$ cat config.mk
export PLATFORM = asap7
export DESIGN_NAME = booth_mult_r4
export DESIGN_NICKNAME = d
export VERILOG_FILES = /design/src/rtl/booth_mult_r4.sv
export SDC_FILE = /design/constraint.sdc
export NUM_CORES = 1
export LEC_CHECK = 0
export BUFFER_PORTS_ARGS = -buffer_cell BUFx3_ASAP7_75t_R
export CORE_MARGIN = 1
export CORE_UTILIZATION = 52
export CORNER = TC
export CTS_CLUSTER_SIZE = 24
export DETAILED_ROUTE_END_ITERATION = 10
export PLACE_DENSITY = 0.73
export SLEW_MARGIN = 20
export SYNTH_ARGS = -nofsm -noshare
export SYNTH_HDL_FRONTEND = slang
export SYNTH_SLANG_ARGS = --single-unit
$ cat constraint.sdc
# times in ps, capacitances in fF
create_clock -name clk -period 980 [get_ports clk]
set_input_delay 98 -clock clk [delete_from_list [all_inputs] [get_ports clk]]
set_output_delay 98 -clock clk [all_outputs]
set_load 10 [all_outputs]
$ cat src/rtl/booth_mult_r4.sv
// booth_mult_r4 -- radix-4 Booth sequential multiplier with valid/ready on both sides.
//
// Retires two multiplier bits per cycle. A result takes ITER = WIDTH/2+1 cycles from the
// accepting edge. The result is held in DONE until the consumer takes it.
//
// Ports:
//   clk        rising-edge clock
//   rst        asynchronous reset, active-high
//   in_valid   operands and mode present
//   in_ready   block can accept an operation (IDLE only)
//   sgn        1: A, B two's complement; 0: A, B unsigned
//   A, B       multiplicand, multiplier (WIDTH bits)
//   out_valid  M holds a completed product
//   out_ready  consumer takes M
//   M          2*WIDTH-bit product, held until the next DONE or reset
//
// Optional feature macro: BOOTH_ZERO_SKIP_EN. When it is defined, a zero operand at
// acceptance finishes after one cycle with M=0.

module booth_mult_r4 #(
  parameter int unsigned WIDTH = 8
) (
  input  logic               clk,
  input  logic               rst,
  input  logic               in_valid,
  output logic               in_ready,
  input  logic               sgn,
  input  logic [WIDTH-1:0]   A,
  input  logic [WIDTH-1:0]   B,
  output logic               out_valid,
  input  logic               out_ready,
  output logic [2*WIDTH-1:0] M
);

  localparam int unsigned ITER = WIDTH / 2 + 1;
  localparam int unsigned CW   = $clog2(ITER);
  localparam int unsigned XW   = WIDTH + 2;  // extended operand width
  localparam int unsigned PW   = WIDTH + 3;  // upper partial product, holds +/-2A

  typedef enum logic [1:0] {StIdle, StCalc, StDone} state_e;

  state_e               state_q, state_d;
  logic [XW-1:0]        a_q, a_d;
  logic [PW-1:0]        p_q, p_d;
  logic [XW-1:0]        q_q, q_d;
  logic                 qm1_q, qm1_d;
  logic [CW-1:0]        cnt_q, cnt_d;
  logic [2*WIDTH-1:0]   m_q, m_d;

  logic [XW-1:0]        a_ext, b_ext;
  logic [PW-1:0]        a_sx, a_x2, addend, sum;
  logic [2:0]           triplet;
  logic signed [PW+XW-1:0] shift_v;

  always_comb begin
    a_ext   = {{2{sgn & A[WIDTH-1]}}, A};
    b_ext   = {{2{sgn & B[WIDTH-1]}}, B};
    a_sx    = {a_q[XW-1], a_q};
    a_x2    = {a_q, 1'b0};
    triplet = {q_q[1:0], qm1_q};
    addend  = '0;
    unique case (triplet)
      3'b001, 3'b010: addend = a_sx;
      3'b011:         addend = a_x2;
      3'b100:         addend = -a_x2;
      3'b101, 3'b110: addend = -a_sx;
      default:        addend = '0;
    endcase
    sum     = p_q + addend;
    // Arithmetic shift of the combined {P, Q} register; the dropped q[1] becomes q[-1].
    shift_v = $signed({sum, q_q}) >>> 2;
  end

  always_comb begin
    state_d   = state_q;
    a_d       = a_q;
    p_d       = p_q;
    q_d       = q_q;
    qm1_d     = qm1_q;
    cnt_d     = cnt_q;
    m_d       = m_q;
    in_ready  = (state_q == StIdle);
    out_valid = (state_q == StDone);

    unique case (state_q)
      StIdle: begin
        if (in_valid) begin
          a_d     = a_ext;
          q_d     = b_ext;
          p_d     = '0;
          qm1_d   = 1'b0;
          cnt_d   = '0;
          state_d = StCalc;
`ifdef BOOTH_ZERO_SKIP_EN
          // A single all-zero iteration lands the product (0) in M after one cycle.
          if ((A == '0) || (B == '0)) begin
            q_d   = '0;
            cnt_d = CW'(ITER - 1);
          end
`else
`endif
        end
      end
      StCalc: begin
        p_d   = shift_v[PW+XW-1:XW];
        q_d   = shift_v[XW-1:0];
        qm1_d = q_q[1];
        cnt_d = cnt_q + CW'(1);
        if (cnt_q == CW'(ITER - 1)) begin
          m_d     = shift_v[2*WIDTH-1:0];
          cnt_d   = '0;
          state_d = StDone;
        end
      end
      StDone: begin
        if (out_ready) state_d = StIdle;
      end
      default: state_d = StIdle;
    endcase
  end

  always_ff @(posedge clk or posedge rst) begin
    if (rst) begin
      state_q <= StIdle;
      a_q     <= '0;
      p_q     <= '0;
      q_q     <= '0;
      qm1_q   <= 1'b0;
      cnt_q   <= '0;
      m_q     <= '0;
    end else begin
      state_q <= state_d;
      a_q     <= a_d;
      p_q     <= p_d;
      q_q     <= q_d;
      qm1_q   <= qm1_d;
      cnt_q   <= cnt_d;
      m_q     <= m_d;
    end
  end

  assign M = m_q;

endmodule

# Yosys cells after proc, flatten, opt, wreduce, memory -nomap -nowiden
# Index checks and enable logic that the tools add are counted.
[op_classes]
addsub = 4
n_eq_ne = 12
muxes = 14
n_bitwise = 2
n_reduce_logical = 8
[ops]
columns = ["cell", "count"]
rows = [
  ["$pmux W11 S4", 1],
  ["$neg A11 Y11", 2],
  ["$pmux W11 S2", 1],
  ["$pmux W10 S2", 1],
  ["$eq A3 B3 Y1 const B", 4],
  ["$add A11 B11 Y11", 1],
  ["$mux W11", 1],
  ["$mux W10", 1],
  ["$eq A3 B2 Y1 const B", 2],
  ["$mux W2", 3],
  ["$mux W3", 2],
  ["$pmux W2 S3", 1],
  ["$pmux W3 S2", 1],
  ["$reduce_and A2 Y1", 3],
  ["$ne A2 B2 Y1 const B", 2],
  ["$reduce_or A2 Y1", 2],
  ["$add A3 B1 Y3 const B", 1],
  ["$eq A3 B1 Y1 const B", 1],
  ["$reduce_and A3 Y1", 1],
  ["$and A1 B1 Y1", 2],
  ["$eq A2 B1 Y1 const B", 1],
  ["$eq A2 B2 Y1 const B", 1],
  ["$logic_not A2 Y1", 1],
  ["$ne A2 B1 Y1 const B", 1],
  ["other kinds (3)", 3],
]
[totals]
register_bits = 52
inputBits = 21
output_inout_bits = 18

# Depth between registers and ports, before layout
# Gate-level depths: netlist (run 1).
[depth]
ltp_word = 5
mapped_depth = 12

# Least setup slack after synthesis (run 1)
# OpenSTA, ideal clock, no wires.
[synth_path]
path_kind = "register to register"
startpoint = "register q_q[0]"
endpoint = "register p_q[6]"
arrival_ps = 397.2
slack_ps = 554.8
stages_incl_launch_ff = 12
path_cell_list = "DFFASRHQNx1 -> BUFx4f -> AND2x2 -> OR4x1 -> NAND3x1 -> FAx1 -> AO32x1 -> OA22x2 -> AO221x1 -> OA211x2 -> XNOR2x2 -> OAI22x1"
[synth_between]
elab_chain_len = 5
elab_cells_between_ends = 11
classes_between = "add/sub (1); eq/ne (6); mux (2); reduce/logical (2)"
[synth_lines]
columns = ["element", "line_no", "source"]
rows = [
  ["start, declared", "45", "logic [XW-1:0] q_q, q_d;"],
  ["start signal, assigned", "135", "q_q <= q_d;"],
  ["$eq A3 B3 Y1 (tied with other cells)", "62", "unique case (triplet)"],
  ["$reduce_or A2 Y1", "62", ""],
  ["$pmux W11 S4 (*)", "62", ""],
  ["$add A11 B11 Y11 (*)", "69", "sum = p_q + addend;"],
  ["$pmux W11 S2 (*)", "85", "unique case (state_q)"],
  ["end signal, assigned", "134", "p_q <= p_d;"],
  ["end, declared", "44", "logic [PW-1:0] p_q, p_d;"],
]
# Every way passes the cells marked *; elsewhere a longest branch is shown, timed or not.
# A chain may end at the register's enable or synchronous reset.

# Final worst setup path (run 1)
[layout_path]
startpoint = "register q_q[1]"
endpoint = "register p_q[6]"
# Same word-level chain as after synthesis.

==> results_dict.tcl, run 1 <==
set metrics [dict create \
    cts_setup_buffers 0 \
    clock_latency_ps 60 \
    die_x_microns 11.99 \
    core_sq_um 96.58 \
    detail_route.vias_per_cell 7.158 \
    arrival_ps 569 \
    cts_resized 0 \
    syn_area_sq_um 51.86 \
    ys_seq_elements 50 \
    ys_warn_count 1 \
    hold_viol 0 \
    maxCapViolations 0 \
    rsz0062_at_grt "no" \
    synth_cell_type_count 39 \
    whs_ps 48.14 \
    die_area_sq_um 143.7 \
    rrSetupSlack_ps 457 \
    wire_per_inst_microns 1.887 \
    dp_slack_ps 463.9 \
    multi_input_area_sq_um 28.82 \
    setup_slack_ps 456.8 \
    first_iter_violations 101 \
    dieHeight_microns 11.99 \
    postCtsHoldBufs 0 \
    fmax_ghz 1.911 \
    rr_worst_depth 10 \
    skew_ps 6.728 \
    hp-start "A[2]" \
    cts_sinks 50 \
    numPortBuffers 38 \
    htree_levels 2 \
    gr-usage-all-layers_pct 8.317 \
    regToRegStartpoint "q_q[1]" \
    clock_path_buffers 2 \
    grt_pass1_wl_microns 1609 \
    synthToLayoutAreaGrowth_pct 12.99 \
    rr_endpoint "p_q[6]" \
    vias 3751 \
    critPathKind "flip-flop to flip-flop" \
    initial_core_util_pct 53.70 \
    cts_buffers 5 \
    drc_errors 0 \
    tightest_slew_ps 216.4 \
    cts_tree "built" \
    detail-route-antenna-nets 0 \
    ios 39 \
    hp-class "primary input to flip-flop" \
    fill_cells 534 \
    first_pass_iters 4 \
    routed_wl_microns 989 \
    path_clk_slew_ps 51 \
    hold_depth 2 \
    grt_pass1_vias 3459 \
    drv_slew 0 \
    cp_max_fo 19 \
    synthCells 379 \
    slew_headroom_pct 32.36 \
    worst_setup_path_start_kind "flip-flop" \
    finalSetupViolations 0 \
    diodes 0 \
    status "complete, no violations" \
    post-route-min-period_ps 523.2 \
    post-dp-hpwl_microns 730.1 \
    worstPathRequired_ps 1026 \
    final_nets 473 \
    seqCellArea_sq_um 18.95 \
    std_cell_rows 36 \
    avgSynthCellArea_sq_um 0.1368 \
    grt_max_degree 51 \
    drive_above_1_share_pct 34.73 \
    yosysSeqAreaShare_pct 36.55 \
    fin_crit_sh_pct 53.39 \
    min_to "a_q[2]" \
    cp-end-kind "flip-flop" \
    root_buffer "BUFx2" \
    gr-total-overflow 0 \
    gp_congestion 0.5627 \
    critPathLaunch "q_q[1]" \
    setup_tns_ps 0 \
]
==> cell type report <==
type                            instances  share of cell area [%]
Inverter                               45                   3.384
Tap cell                               72                   3.583
Tie cell                               50                   3.732
Timing Repair Buffer                   40                   6.171
Clock buffer                            6                  0.9206
Sequential cell                        50                   32.35
Clock inverter                          2                  0.6718
Multi-Input combinational cell        259                   49.19
==> state kept, by name, summed over array words and instances, names as in the netlist <==
name     cells
M           16
a_q          9
cnt_q        3
p_q          9
q_q         10
qm1_q        1
state_q      2
==> worst max-delay path, stage by stage, from the launching register on <==
cell,delay (ps)
DFFASRHQNx1,132
INVx1,78
OR4x1,58
NAND3x1,25
FAx1,33
AO32x1,35
OA22x2,29
AO221x1,35
OA211x2,38
XNOR2x2,30
OAI22x1,13
==> worst max path at each step <==
stage,endpoint,slack (ps),cells past startpoint
2_1_floorplan,p_q[6],555,11
3_3_place_gp,p_q[9],471,10
3_5_place_dp,p_q[9],464,10
4_1_cts,p_q[6],460,10
5_1_grt,p_q[6],442,10
6_report,p_q[6],457,10
==> layer usage <==
layer  share of wire [%]  wire length, microns  GRT usage, %
M7                     0                     0             0
M6                     0                     0             0
M5                   2.6                    26         2.189
M4                   9.5                    94         1.901
M3                    49                   487         16.55
M2                    38                   380         19.94
==> cells by family after synthesis <==
| logic type | after synthesis | synth area share, % |
|---|---|---|
| buf+inv | 69 | 7.787 |
| fa+ha+maj | 3 | 0.8996 |
| flops | 50 | 36.55 |
| compound gates | 127 | 28.31 |
| other cells | 1 | 0.08434 |
| simple gates | 108 | 19.82 |
| xor+xnor | 21 | 6.550 |
==> synthesized netlist by cell type (all sizes together) <==
cell       count  share of area, %
DFFASRHQN     50                37
INV           45               3.8
OA21          36               7.1
NAND2         30               5.1
AO21          26               4.4
BUF           24               4.0
XNOR2         19               5.9
OA211         17               3.8
AND3          15               2.5
AND2          14               2.4
AOI21         10               2.2
OR2           10               1.7
OR3            9               1.5
AND4           8               1.6
AO221          8               2.2
OR4            7               1.4
AO32           6               1.3
NOR2           6               1.0
OAI21          6               1.3
OA22           5               1.4
OAI22          5               1.4
OR5            4              0.90
NAND3          3              0.93
AO22           2              0.51
AO31           2              0.90
MAJ            2              0.51
XOR2           2              0.62
AND5           1              0.56
AOI211         1              0.34
AOI221         1              0.39
FA             1              0.39
NOR3           1              0.31
OA221          1              0.45
OA31           1              0.42
TIEHI          1             0.084
==> stage by stage <==
step | instances | cell area, sq um | utilization [%]
4_1_cts | 522 | 58.31 | 60.37
3_5_place_dp | 514 | 57.37 | 59.41
5_1_grt | 524 | 58.60 | 60.67
2_1_floorplan | 428 | 54.00 | -
3_3_place_gp | 514 | 57.37 | 59.41
6_report | 524 | 58.60 | 60.67
==> cells in the final DEF, fill, tap and decap left out, drive strengths merged, types with 7 or more instances in the layout <==
master      n
DFFASRHQN  50
BUF        46
OR2        10
AND2       14
AND3       15
AND4        8
OA211      17
AOI21      10
AO21       26
TIEHI      50
OR4         7
NAND2      30
OA21       36
INV        46
AO221       8
XNOR2      19
OR3         9
Power of run 1 is left out: the tool's default activity adds up to more than one toggle a clock period on the data nets, which glitch-free logic cannot reach.
==> run 2, diff against run 1 <==
Clock period 980 ps to 525 ps, I/O delays scaled along.
==> run 2 against run 1 <==
  * Non-clock buffer count up 3
  * Sequential cell count unchanged
  * Cell count up 0.57%
  * Core utilization up 0.15 points
  * Register-to-register slack worse by 400 ps
  * Fmax up 11%
  * Highest routed layer unchanged
  * Sequential share of layout area down 0.080 points
  * Critical endpoint unchanged
  * Clock-buffer cell count unchanged
  * First-iteration DRC count up 23%
==> results_dict.tcl, run 2 (synthesis gave the netlist of run 1 again) <==
set metrics [dict create \
    std_cell_rows 36 \
    synthToLayoutAreaGrowth_pct 13.27 \
    drive_above_1_share_pct 35.16 \
    path_cells "XNOR2x1 -> OR3x1 -> NAND3x1 -> FAx1 -> AO32x1 -> OA22x2 -> AO221x1 -> OA211x2 -> XNOR2x2 -> OAI22x1" \
    detail_route.vias_per_cell 7.161 \
    grt_pass1_wl_microns 1650 \
    finalSetupViolations 0 \
    dr_wl_m3_microns 504 \
    dieHeight_microns 11.99 \
    first_iter_violations 124 \
    slowest_stage "DFFASRHQNx1" \
    largest_reg_flops 16 \
    grt_pass1_vias 3507 \
    routed_wl_microns 1005 \
    layout_common_cells "DFFASRHQNx1 (50), TIEHIx1 (50), INVx1 (44)" \
    grt_max_degree 51 \
    crit_path_max_incr_delay_ps 109 \
    postCtsHoldBufs 0 \
    ios 39 \
    gr-total-overflow 0 \
    post-dp-hpwl_microns 750.6 \
    cp_max_fo 12 \
    cts_tree "built" \
    worst_setup_path_start_kind "flip-flop" \
    drv_slew 0 \
    cts_resized 0 \
    diodes 0 \
    skew_ps 6.191 \
    arrival_ps 511 \
    initial_core_util_pct 53.70 \
    slew_headroom_pct 29.59 \
    setup_slack_ps 54.02 \
    wire_per_inst_microns 1.907 \
    critPathKind "flip-flop to flip-flop" \
    drc_errors 0 \
    cts_sinks 50 \
    dp_slack_ps 63.48 \
    worstPathRequired_ps 565 \
    fmax_ghz 2.123 \
    hold_viol 0 \
    cts_buffers 5 \
    final_nets 476 \
    m2_length_microns 391 \
    status "complete, no violations" \
    die_area_sq_um 143.7 \
    core_sq_um 96.58 \
    htree_levels 2 \
    gp_congestion 0.5532 \
    vias 3774 \
    numPortBuffers 38 \
    setup_tns_ps 0 \
    maxCapViolations 0 \
    clock_latency_ps 60 \
    post-route-min-period_ps 471.0 \
    cp-end-kind "flip-flop" \
    hp-class "primary input to flip-flop" \
    detail-route-antenna-nets 0 \
    tightest_slew_ps 225.3 \
    rsz0062_at_grt "no" \
    gr-usage-all-layers_pct 8.491 \
    first_pass_iters 4 \
    fin_crit_sh_pct 89.71 \
    m4_length_microns 83 \
    root_buffer "BUFx2" \
    die_x_microns 11.99 \
    cts_setup_buffers 0 \
    path_clk_slew_ps 49 \
    clock_path_buffers 2 \
]
-- run 2: metal layers --
layer	global-route usage, %	vias up	part of all wire [%]
M3	16.88	210	50
M7	0	-	0
M2	20.64	2104	39
M4	1.738	32	8.3
M5	2.160	0	2.7
M6	0	0	0
M1	-	1428	-
-- run 2: path summary, 6_finish.rpt --
path | start | to | slack [ps] | depth (start not counted)
max in group asynchronous | rst | p_q[6] | 442 | 2
min | A[2] | a_q[2] | 3 | 2
max | qm1_q | p_q[6] | 54 | 10
min in group asynchronous | rst | M[4] | 30 | 2
min reg2reg | q_q[5] | q_q[5] | 61 | 1
max reg2reg | qm1_q | p_q[6] | 54 | 10
-- run 2: area by class of cell --
class / count / area (sq um)
fillers: 554 / 37.84
multi-input cells: 259 / 28.82
flip-flops and latches: 50 / 18.95
repair buffers: 43 / 3.762
tie cells: 50 / 2.187
well taps: 72 / 2.100
inverters: 45 / 1.983
clock buffers: 6 / 0.5395
clock inverters: 2 / 0.3937
-- run 2: critical path: cells and delay by family, from the launching register on --
family / cells / cell delay [ps]
flops: 1 / 109
xor+xnor: 2 / 88
fa+ha+maj: 1 / 33
simple gates: 2 / 70
compound gates: 5 / 149
-- run 2: stage by stage --
step / hold slack (ps) / utilization (%) / cells / cell area [sq um]
floorplan: 60.82 / - / 428 / 54.00
global placement: 63.23 / 59.86 / 519 / 57.81
detailed placement: 63.97 / 59.86 / 519 / 57.81
CTS: 2.697 / 60.82 / 527 / 58.74
global route: 0.4426 / 60.82 / 527 / 58.74
finish: 3.219 / 60.82 / 527 / 58.74
Power of run 2 is left out for the same reason.
==> run 3, diff against run 2 <==
Settings changed: CORE_ASPECT_RATIO set to 1.75.
==> run 3 against run 2 <==
  * Critical path depth unchanged
  * Fmax grew 0.58%
  * Register-to-register slack better by 3 ps
  * Non-clock buffer count rose by 4
  * Via count shrank 1.5%
  * Worst setup slack improved by 2.7 ps
  * Wire length fell by 2.8%
  * Clock-buffer cell count unchanged
  * Sequential share of layout area fell by 0.67 points
  * Highest routed layer unchanged
==> results_dict.tcl, run 3 (synthesis gave the netlist of run 1 again) <==
set metrics [dict create \
    final_nets 480 \
    postCtsHoldBufs 0 \
    worstPathRequired_ps 580 \
    critPathKind "flip-flop to flip-flop" \
    post-route-min-period_ps 468.3 \
    numPortBuffers 38 \
    clock_latency_ps 59 \
    core_sq_um 97.28 \
    arrival_ps 523 \
    detail_route.vias_per_cell 6.701 \
    seqCellArea_sq_um 18.95 \
    root_buffer "BUFx4" \
    grt_max_degree 51 \
    gp_congestion 0.5229 \
    grt_pass1_vias 3504 \
    maxCapViolations 0 \
    cts_buffers 5 \
    detail-route-antenna-nets 0 \
    rr_worst_depth 10 \
    dieHeight_microns 15.21 \
    layout_common_cells "DFFASRHQNx1 (50), TIEHIx1 (50), BUFx3 (46)" \
    cts_tree "built" \
    fin_crit_sh_pct 89.20 \
    cp-end-kind "flip-flop" \
    fill_cells 564 \
    min_to "a_q[4]" \
    cts_resized 0 \
    ios 39 \
    wire_per_inst_microns 1.760 \
    largest_reg_flops 16 \
    vias 3719 \
    std_cell_rows 48 \
    routed_wl_microns 977 \
    multi_input_area_sq_um 28.82 \
    diodes 0 \
    die_area_sq_um 145.3 \
    hp-start "A[4]" \
    hold_depth 2 \
    status "complete, no violations" \
    tightest_slew_ps 211.3 \
    post-dp-hpwl_microns 756.5 \
    hp-class "primary input to flip-flop" \
    clock_path_buffers 2 \
    drv_slew 0 \
    gr-total-overflow 0 \
    finalSetupViolations 0 \
    htree_levels 2 \
    synthToLayoutAreaGrowth_pct 15.69 \
    die_x_microns 9.549 \
    cts_sinks 50 \
    drive_above_1_share_pct 35.73 \
    path_clk_slew_ps 29 \
    drc_errors 0 \
    rsz0062_at_grt "no" \
    worst_setup_path_start_kind "flip-flop" \
    fmax_ghz 2.135 \
    grt_pass1_wl_microns 1605 \
    initial_core_util_pct 53.31 \
    hold_viol 0 \
    first_pass_iters 3 \
    cts_setup_buffers 0 \
    first_iter_violations 50 \
    gr-usage-all-layers_pct 8.622 \
    cp_max_fo 12 \
    skew_ps 3.896 \
    rr_endpoint "p_q[9]" \
    rrSetupSlack_ps 57 \
    regToRegStartpoint "q_q[0]" \
    setup_tns_ps 0 \
    slew_headroom_pct 33.98 \
]
## run 3: cell count changes in the layout (fill, tap and decap cells not counted)
| cell | before | now |
|---|---|---|
| BUFx2 | 5 | 0 |
| BUFx4 | 0 | 5 |
| BUFx6f | 0 | 1 |
| BUFx3 | 43 | 46 |
## run 3: worst max-delay path by stage
stage / depth (start not counted) / startpoint / endpoint / slack, ps
finish: 10 / q_q[0] / p_q[9] / 57
global route: 10 / q_q[0] / p_q[9] / 46
CTS: 10 / q_q[0] / p_q[9] / 61
detailed placement: 10 / q_q[0] / p_q[6] / 63
global placement: 10 / q_q[0] / p_q[6] / 69
floorplan: 11 / q_q[0] / p_q[6] / 100
## run 3: area by class of cell
class | instances | share of cell area (%)
multi-input cells | 259 | 48.04
flip-flops and latches | 50 | 31.59
repair buffers | 47 | 6.950
well taps | 96 | 4.666
tie cells | 50 | 3.645
inverters | 45 | 3.305
clock buffers | 6 | 1.142
clock inverters | 2 | 0.6561
## run 3: critical path, stage by stage, from the launching register on
cell and delay [ps]:
DFFASRHQNx1 99, XNOR2x1 59, OR3x1 45, NAND3x1 27, FAx1 35, AO32x1 36
OA22x2 29, AO221x1 34, OA211x2 38, OA211x2 33, OR3x1 27
## run 3: layer usage
layer	vias to the layer above	wire length (microns)	track usage, %	share of wire [%]
M6	0	0	0	0
M1	1437	-	-	-
M2	2085	318	16.55	33
M5	0	28	2.627	2.9
M4	26	59	1.695	6.0
M7	-	0	0	0
M3	171	571	20.43	58
## run 3: stage by stage
step	cell area, sq um	instances	hold slack (ps)	setup slack [ps]	util, %
2_1_floorplan	54.00	428	60.82	99.82	-
3_3_place_gp	58.92	547	63.09	69.06	60.57
6_report	60.00	555	9.457	56.71	61.68
3_5_place_dp	58.92	547	64.40	63.24	60.57
5_1_grt	60.00	555	6.309	45.50	61.68
4_1_cts	60.00	555	8.557	60.99	61.68
Power of run 3 is left out for the same reason.
